## config.mk

```make
export PLATFORM = ihp-sg13g2
export DESIGN_NAME = debounce_bank
export DESIGN_NICKNAME = d
export VERILOG_FILES = /design/src/rtl/debounce_bank.sv
export SDC_FILE = /design/constraint.sdc
export NUM_CORES = 1
export LEC_CHECK = 0
export BUFFER_PORTS_ARGS = -buffer_cell sg13g2_buf_2
export CAP_MARGIN = 20
export CORE_ASPECT_RATIO = 1.25
export CORE_UTILIZATION = 40
export CTS_CLUSTER_SIZE = 5
export DETAILED_ROUTE_END_ITERATION = 8
export PLACE_DENSITY = 0.67
export SLEW_MARGIN = 10
export SYNTH_ARGS = -nofsm -noshare
export SYNTH_HDL_FRONTEND = slang
export SYNTH_SLANG_ARGS = --single-unit
```

## constraint.sdc

```tcl
create_clock -name clk -period 1.6 [get_ports clk]
set_clock_uncertainty 0.1 [all_clocks]
set_input_delay 0.32 -clock clk [delete_from_list [all_inputs] [get_ports clk]]
set_output_delay 0.32 -clock clk [all_outputs]
set_load 0.01 [all_outputs]
```

## src/rtl/debounce_bank.sv

```systemverilog
// Multi-channel push-button conditioner: 2-flop synchroniser, per-channel stability counter,
// debounced level plus one-cycle press/release pulses. `release` is a reserved word, hence release_pulse.
module debounce_bank #(
  parameter int N_CH          = 4,
  parameter int STABLE_CYCLES = 16,
  parameter bit ACTIVE_LOW    = 1'b1
) (
  input  logic            clk,
  input  logic            rst,
  input  logic            sample_tick,
  input  logic [N_CH-1:0] btn_raw,
  output logic [N_CH-1:0] level,
  output logic [N_CH-1:0] press,
  output logic [N_CH-1:0] release_pulse,
  output logic            any_press
);

  localparam int            CW   = (STABLE_CYCLES > 1) ? $clog2(STABLE_CYCLES) : 1;
  localparam logic [CW-1:0] LAST = CW'(STABLE_CYCLES - 1);
  localparam logic          IDLE = ACTIVE_LOW;

  logic [N_CH-1:0] s1;
  logic [N_CH-1:0] s2;
  logic [N_CH-1:0] p;
  logic [CW-1:0]   cnt [N_CH];

  // Synchroniser idles at the released pin value so reset never looks like a press.
  always_ff @(posedge clk or negedge rst) begin
    if (!rst) begin
      s1 <= {N_CH{IDLE}};
      s2 <= {N_CH{IDLE}};
    end else begin
      s1 <= btn_raw;
      s2 <= s1;
    end
  end

  assign p = ACTIVE_LOW ? ~s2 : s2;

  always_ff @(posedge clk or negedge rst) begin
    if (!rst) begin
      level         <= '0;
      press         <= '0;
      release_pulse <= '0;
      for (int unsigned i = 0; i < N_CH; i++) cnt[i] <= '0;
    end else begin
      press         <= '0;
      release_pulse <= '0;
      for (int unsigned i = 0; i < N_CH; i++) begin
        // A sample matching the accepted level clears the count regardless of the tick.
        if (p[i] == level[i]) begin
          cnt[i] <= '0;
        end else if (sample_tick) begin
          if (cnt[i] == LAST) begin
            level[i]         <= p[i];
            cnt[i]           <= '0;
            press[i]         <= p[i];
            release_pulse[i] <= ~p[i];
          end else begin
            cnt[i] <= cnt[i] + 1'b1;
          end
        end
      end
    end
  end

  assign any_press = |press;

endmodule

```

# Yosys cells after proc, flatten, opt, wreduce, memory -nomap -nowiden
# Index checks and enable logic that the tools add are counted.
# totals
ff_bits	36
in_bits	7
wordCells	78
# op_classes
n_addsub	4
n_eq_ne	8
n_mux	36
bitwise_logic	9
reduce_logical	9
# op_table
cell	count
two-way mux 4 bit	12
two-way mux 1 bit	24
adder 4 x 1 -> 4 bit (second input constant)	4
equality test 4 bit (second input constant)	4
AND reduction 3 bit	4
NOT 1 bit	8
nonzero test 2 bit	4
equality test 1 bit	4
NOT 4 bit	1
OR reduction 4 bit	1

# Depth between registers and ports, before layout
# Gate-level depths: netlist of run 1.
# logic_depth
word_depth	5
depth_mapped	4
ltp_nobuf	3

# Worst setup path after synthesis of run 1
# Ideal clock, no wire load.
# synth_path
kind	input to register
from	in sample_tick
to	reg level[0]
setup_time_ns	0.119
t_arrival_ns	0.704
slack_ns	0.677
path_stages	3
n_path_buf	0
cell_sequence	nand3_1 > or2_2 > mux2_1
# synth_between
elab_chain_len	1
# synth_rtl
item	line	text
from (decl)	10	input logic sample_tick,
AND reduction 3 bit (no source line)	n/a	
to (signal, indexed assignment)	55	level[i] <= p[i];
to (decl)	12	output logic [N_CH-1:0] level,
# No other way between the ends.
# A chain may end at the register's enable or synchronous reset.

# Final worst setup path of run 1
# layout_path
from	reg press[3]
to	out any_press
# layout_between
elab_chain_len	1
# layout_rtl
item	line	text
from (decl)	13	output logic [N_CH-1:0] press,
from (signal, indexed assignment)	57	press[i] <= p[i];
OR reduction 4 bit	67	assign any_press = |press;
to (decl)	15	output logic any_press
# No other way between the ends.

==> flow_summary.json, run 1 <==
{
  "whs_endpoint": "s2[1]",
  "crit_path_max_fanout": 2,
  "grt_pass1_wl_um": 5640,
  "clkPwrFrac": 0.239,
  "comb_power_share": 0.030,
  "die_area_um2": 13400,
  "portBuffers": 19,
  "max_freq_ghz": 0.902,
  "cts.sinks": 36,
  "start_util": 0.418,
  "path_clk_slew_ns": 0.04,
  "timing.rr.end": "level[2]",
  "fp.dieH_um": 125,
  "antenna_found_initial": 0,
  "clk_latency_ns": 0.22,
  "area_growth_pct": 13.9,
  "vias": 857,
  "cts_tree": "done",
  "setup-tns-final_ns": 0,
  "seqPwrFrac": 0.731,
  "syn-instance-count": 118,
  "crit_chain": "or4_1 -> buf_2",
  "slew_viol_final": 0,
  "worst_ep_required_time_ns": 1.18,
  "grt_pass1_vias": 930,
  "worst_setup_path_start_kind": "register",
  "rows": 23,
  "synth-seq-area-share": 0.679,
  "yosysWarnings": 1,
  "grt_max_degree": 9,
  "setup.worst_path.class": "register to primary output",
  "gp_congestion": 0.474,
  "internal-power_mw": 1.48,
  "peakVddDrop_v": 0.00539,
  "dpl.hpwl_um": 2520,
  "reg2reg_depth": 3,
  "nNetsFinal": 162,
  "htreeDepth": 3,
  "grt.overflow.total": 0,
  "n_antenna_cell": 0,
  "postCtsSetupBuffers": 0,
  "drc": 0,
  "maxSlewHeadroom": 0.913,
  "cp_slowest_cell": "or4_1",
  "routed_wl_um": 3360,
  "avgViaCountPerCell": 5.46,
  "r2r-start": "cnt[4]",
  "hold_viol": 0,
  "cts_buffer_depth": 2,
  "worstHoldPathCells": 0,
  "dr.pass1.iters": 4,
  "whs_ns": 0.0949,
  "yosysUniqueCellTypes": 14,
  "cp_num_buf_inv": 1,
  "p_sw_uw": 244,
  "grtUsageTotal": 0.0410,
  "wl_per_cell_um": 21.4,
  "synth.net_count": 125,
  "syn_area_um2": 2600,
  "drt_iter0_markers": 50,
  "cpLargestDelayFamily": "simple AND/OR/NAND/NOR gates",
  "setup_viol": 0,
  "r2r_slack_ns": 0.73,
  "drtAntennaViolNets": 0,
  "clockRootBuffer": "buf_4",
  "tapCellCount": 0,
  "cts_buffers": 9,
  "p_leak_nw": 214,
  "worstMarginPinSlew_ns": 0.219,
  "min_path_type": "register to register",
  "synth-seq-cells": 36,
  "post-route-period-util": 0.693,
  "avgSynthCellArea_um2": 22.0,
  "rsz0062_at_grt": "no",
  "layout-drive-gt1-share": 0.204,
  "wl_metal2_um": 1920,
  "status": "completed",
  "coreArea_um2": 6220,
  "max_stage_delay_ns": 0.20,
  "period_minus_slack_ns": 1.11,
  "critPathArrivalTime_ns": 0.69,
  "route.metal3.wl_um": 1410,
  "startpoint": "press[3]",
  "fp.dieW_um": 107,
  "cts.repair.resized": 0,
  "cap_violations": 0,
  "hold_start": "s1[1]",
  "drv_fanout": 0,
  "cp-end-kind": "primary output",
  "num_io_pins": 20,
  "power_density_nw_per_um2": 582,
  "wl_metal4_um": 31,
  "holdBufCountCts": 0,
  "p_sw_frac": 0.142
}
## through the flow
stage / power, mW / util / setup slack, ns / area [µm²] / instances
global placement: 1.32 / 0.451 / 0.417 / 2810 / 144
detailed placement: 1.33 / 0.451 / 0.405 / 2810 / 144
CTS: 1.74 / 0.476 / 0.473 / 2960 / 157
finish: 1.72 / 0.476 / 0.491 / 2960 / 157
global route: 1.78 / 0.476 / 0.436 / 2960 / 157
floorplan: 1.30 / - / 0.677 / 2600 / 118
## synth_stat cells (all sizes together)
| cell | n | share of area |
|---|---|---|
| xor2 | 12 | 0.067 |
| nor2 | 16 | 0.045 |
| nand4 | 4 | 0.017 |
| xnor2 | 8 | 0.045 |
| or4 | 1 | 0.0056 |
| or2 | 4 | 0.016 |
| nor3 | 8 | 0.028 |
| nand3 | 4 | 0.014 |
| inv | 12 | 0.025 |
| buf | 1 | 0.0091 |
| nand2 | 8 | 0.022 |
| mux2 | 4 | 0.028 |
| dfrbpq | 36 | 0.68 |
## metal layers
metal   share of wire  vias to the layer above  GRT usage
Metal5              0                        -          0
Metal4         0.0092                        0          0
Metal3           0.42                        8     0.0606
Metal2           0.57                      367      0.108
Metal1              -                      482          -
## layout by cell type, fill, tap and decap left out, drive strengths merged
cell type,n
nor2,16
or2,4
buf,36
nand2,8
nand4,4
xnor2,8
xor2,12
nand3,4
dfrbpq,36
mux2,4
inv,16
nor3,8
or4,1
## registers in the layout (all words and copies together), names as in the netlist
register and count:
s1 4, level 4, s2 4, press 4
release_pulse 4, cnt 16
## logic make-up after synthesis
group                     synth area share
and+or+nand+nor                      0.147
xor gates and xnor gates             0.112
DFF                                  0.679
buffers and inverters               0.0342
muxes                               0.0279
## power groups by stage
stage,sequential [mW],combinational [mW],clock [mW]
after floorplan,1.27,0.0292,0
after global placement,1.27,0.0504,0
after detailed placement,1.27,0.0523,0
after CTS,1.26,0.0530,0.424
after global routing,1.26,0.0601,0.465
final,1.26,0.0521,0.412
## worst max-delay path by stage
stage,end,cells past startpoint
after floorplan,level[0],3
after global placement,level[1],5
after detailed placement,level[1],5
after CTS,any_press,2
after global routing,any_press,2
final,any_press,2
## area by class of cell
cell class	instances	area, µm²
clock buffer	9	131
sequential	36	1760
multi-input combinational	69	746
fill	371	3260
clock inverter	4	21.8
timing repair buffer	27	232
inverter	12	65.3
## worst reg2reg max path: stages, from the launching register on
cell	delay, ns
dfrbpq_1	0.22
nand3_1	0.13
or2_1	0.16
mux2_1	0.14
(Power assumes the default switching activity.)
==> inputs of run 2 (changes only) <==
clock period = 1.1 ns   (was 1.6 ns; I/O delays follow)
==> run 2 against run 1 <==
Effect of this change: wire length increased by 1.0%; largest power group unchanged; non-clock buffer count is 7 higher; utilization grew 1.6 points; sequential cell count is the same; critical path depth unchanged; clock-buffer cell count did not move; sequential power grew 45%.
==> flow_summary.json, run 2 (same netlist as run 1, synthesis figures left out) <==
{
  "start_util": 0.418,
  "status": "completed",
  "internal-power_mw": 2.16,
  "critPathArrivalTime_ns": 0.69,
  "stdcell_count": 164,
  "vias": 871,
  "worst_setup_path_start_kind": "register",
  "routed_wl_um": 3390,
  "grt_pass1_vias": 934,
  "final_cell_mix": "36 x dfrbpq_1, 19 x buf_2, 16 x inv_1, 16 x nor2_1, 12 x xor2_1",
  "maxSlewHeadroom": 0.912,
  "n_antenna_cell": 0,
  "grt_max_degree": 9,
  "p_sw_frac": 0.141,
  "worstMarginPinSlew_ns": 0.221,
  "min_path_type": "register to register",
  "setup.worst_path.class": "register to primary output",
  "largest_reg_flops": 16,
  "layout-drive-gt1-share": 0.195,
  "rows": 23,
  "post-route-period-util": 0.918,
  "setup-tns-final_ns": 0,
  "clockRootBuffer": "buf_4",
  "setup_slack_ns": 0.0900,
  "drc": 0,
  "seqPwrFrac": 0.727,
  "coreArea_um2": 6220,
  "cts_buffer_depth": 2,
  "antenna_found_initial": 0,
  "path_clk_slew_ns": 0.04,
  "fin_util": 0.492,
  "cts_tree": "done",
  "grt.overflow.total": 0,
  "num_io_pins": 20,
  "p_leak_nw": 212,
  "drtAntennaViolNets": 0,
  "worst_ep_required_time_ns": 0.78,
  "clk_latency_ns": 0.22,
  "max_freq_ghz": 0.990,
  "top_register": "cnt",
  "portBuffers": 19,
  "holdBufCountCts": 4,
  "wl_per_cell_um": 20.7,
  "nNetsFinal": 169,
  "cts_buffers": 9,
  "dpl.hpwl_um": 2510,
  "cap_violations": 0,
  "clkPwrFrac": 0.237,
  "fp.dieH_um": 125,
  "drt_iter0_markers": 16,
  "dr.pass1.iters": 4,
  "drv_fanout": 0,
  "comb_power_share": 0.036,
  "p_sw_uw": 355,
  "postCtsSetupBuffers": 0,
  "area_growth_pct": 17.8,
  "htreeDepth": 3,
  "avgViaCountPerCell": 5.31,
  "cts.repair.resized": 0,
  "grt_pass1_wl_um": 5590,
  "setup_viol": 0,
  "die_area_um2": 13400,
  "peakVddDrop_v": 0.00401,
  "total_power_mw": 2.52,
  "slew_viol_final": 0,
  "dp_cells": 147,
  "power_density_nw_per_um2": 823,
  "cts.sinks": 36,
  "hold_viol": 0,
  "pre_cts_ws_ns": 0.0288,
  "rsz0062_at_grt": "no",
  "final_common_cell": "dfrbpq_1",
  "tapCellCount": 0,
  "cp-end-kind": "primary output",
  "gp_congestion": 0.478,
  "crit_path_max_fanout": 2,
  "fp.dieW_um": 107,
  "period_minus_slack_ns": 1.01,
  "grtUsageTotal": 0.0407
}
-- run 2: routing by layer --
metal	global-route usage	vias up	wire length [µm]
Metal5	0	-	0
Metal1	-	500	-
Metal3	0.0631	6	1410
Metal2	0.104	365	1970
Metal4	0	0	12
-- run 2: critical path, cell delays in order, from the launching register on --
cell and delay (ns):
dfrbpq_1 0.19, or4_1 0.20, buf_2 0.09
-- run 2: final cells by class --
cell class	instances	area [µm²]
fillers	356	3160
flip-flops and latches	36	1760
multi-input cells	69	746
repair buffers	34	334
clock buffers	9	131
inverters	12	65.3
clock inverters	4	21.8
-- run 2: through the flow --
stage / cell area, µm² / hold WS (ns)
floorplan: 2600 / 0.0836
global placement: 2840 / 0.0859
detailed placement: 2840 / 0.0845
CTS: 3060 / 0.0952
global route: 3060 / 0.0999
finish: 3060 / 0.0948
-- run 2: path summary, 6_finish.rpt --
check	startpoint	endpoint	slack, ns	depth (start not counted)
worst min-delay path	s1[0]	s2[0]	0.09	0
worst max-delay path	press[3]	any_press	0.09	2
min in group asynchronous	rst	s1[0]	0.13	1
worst min register to register	s1[0]	s2[0]	0.09	0
max in group asynchronous	rst	level[3]	0.48	2
worst max register to register	cnt[0]	level[3]	0.22	3
-- run 2: power groups by stage --
stage	Sequential (mW)	Combinational (mW)	Clock, mW
floorplan	1.85	0.0425	0
global placement	1.85	0.0782	0
detailed placement	1.85	0.0819	0
CTS	1.83	0.0913	0.614
global route	1.83	0.101	0.676
finish	1.83	0.0898	0.596
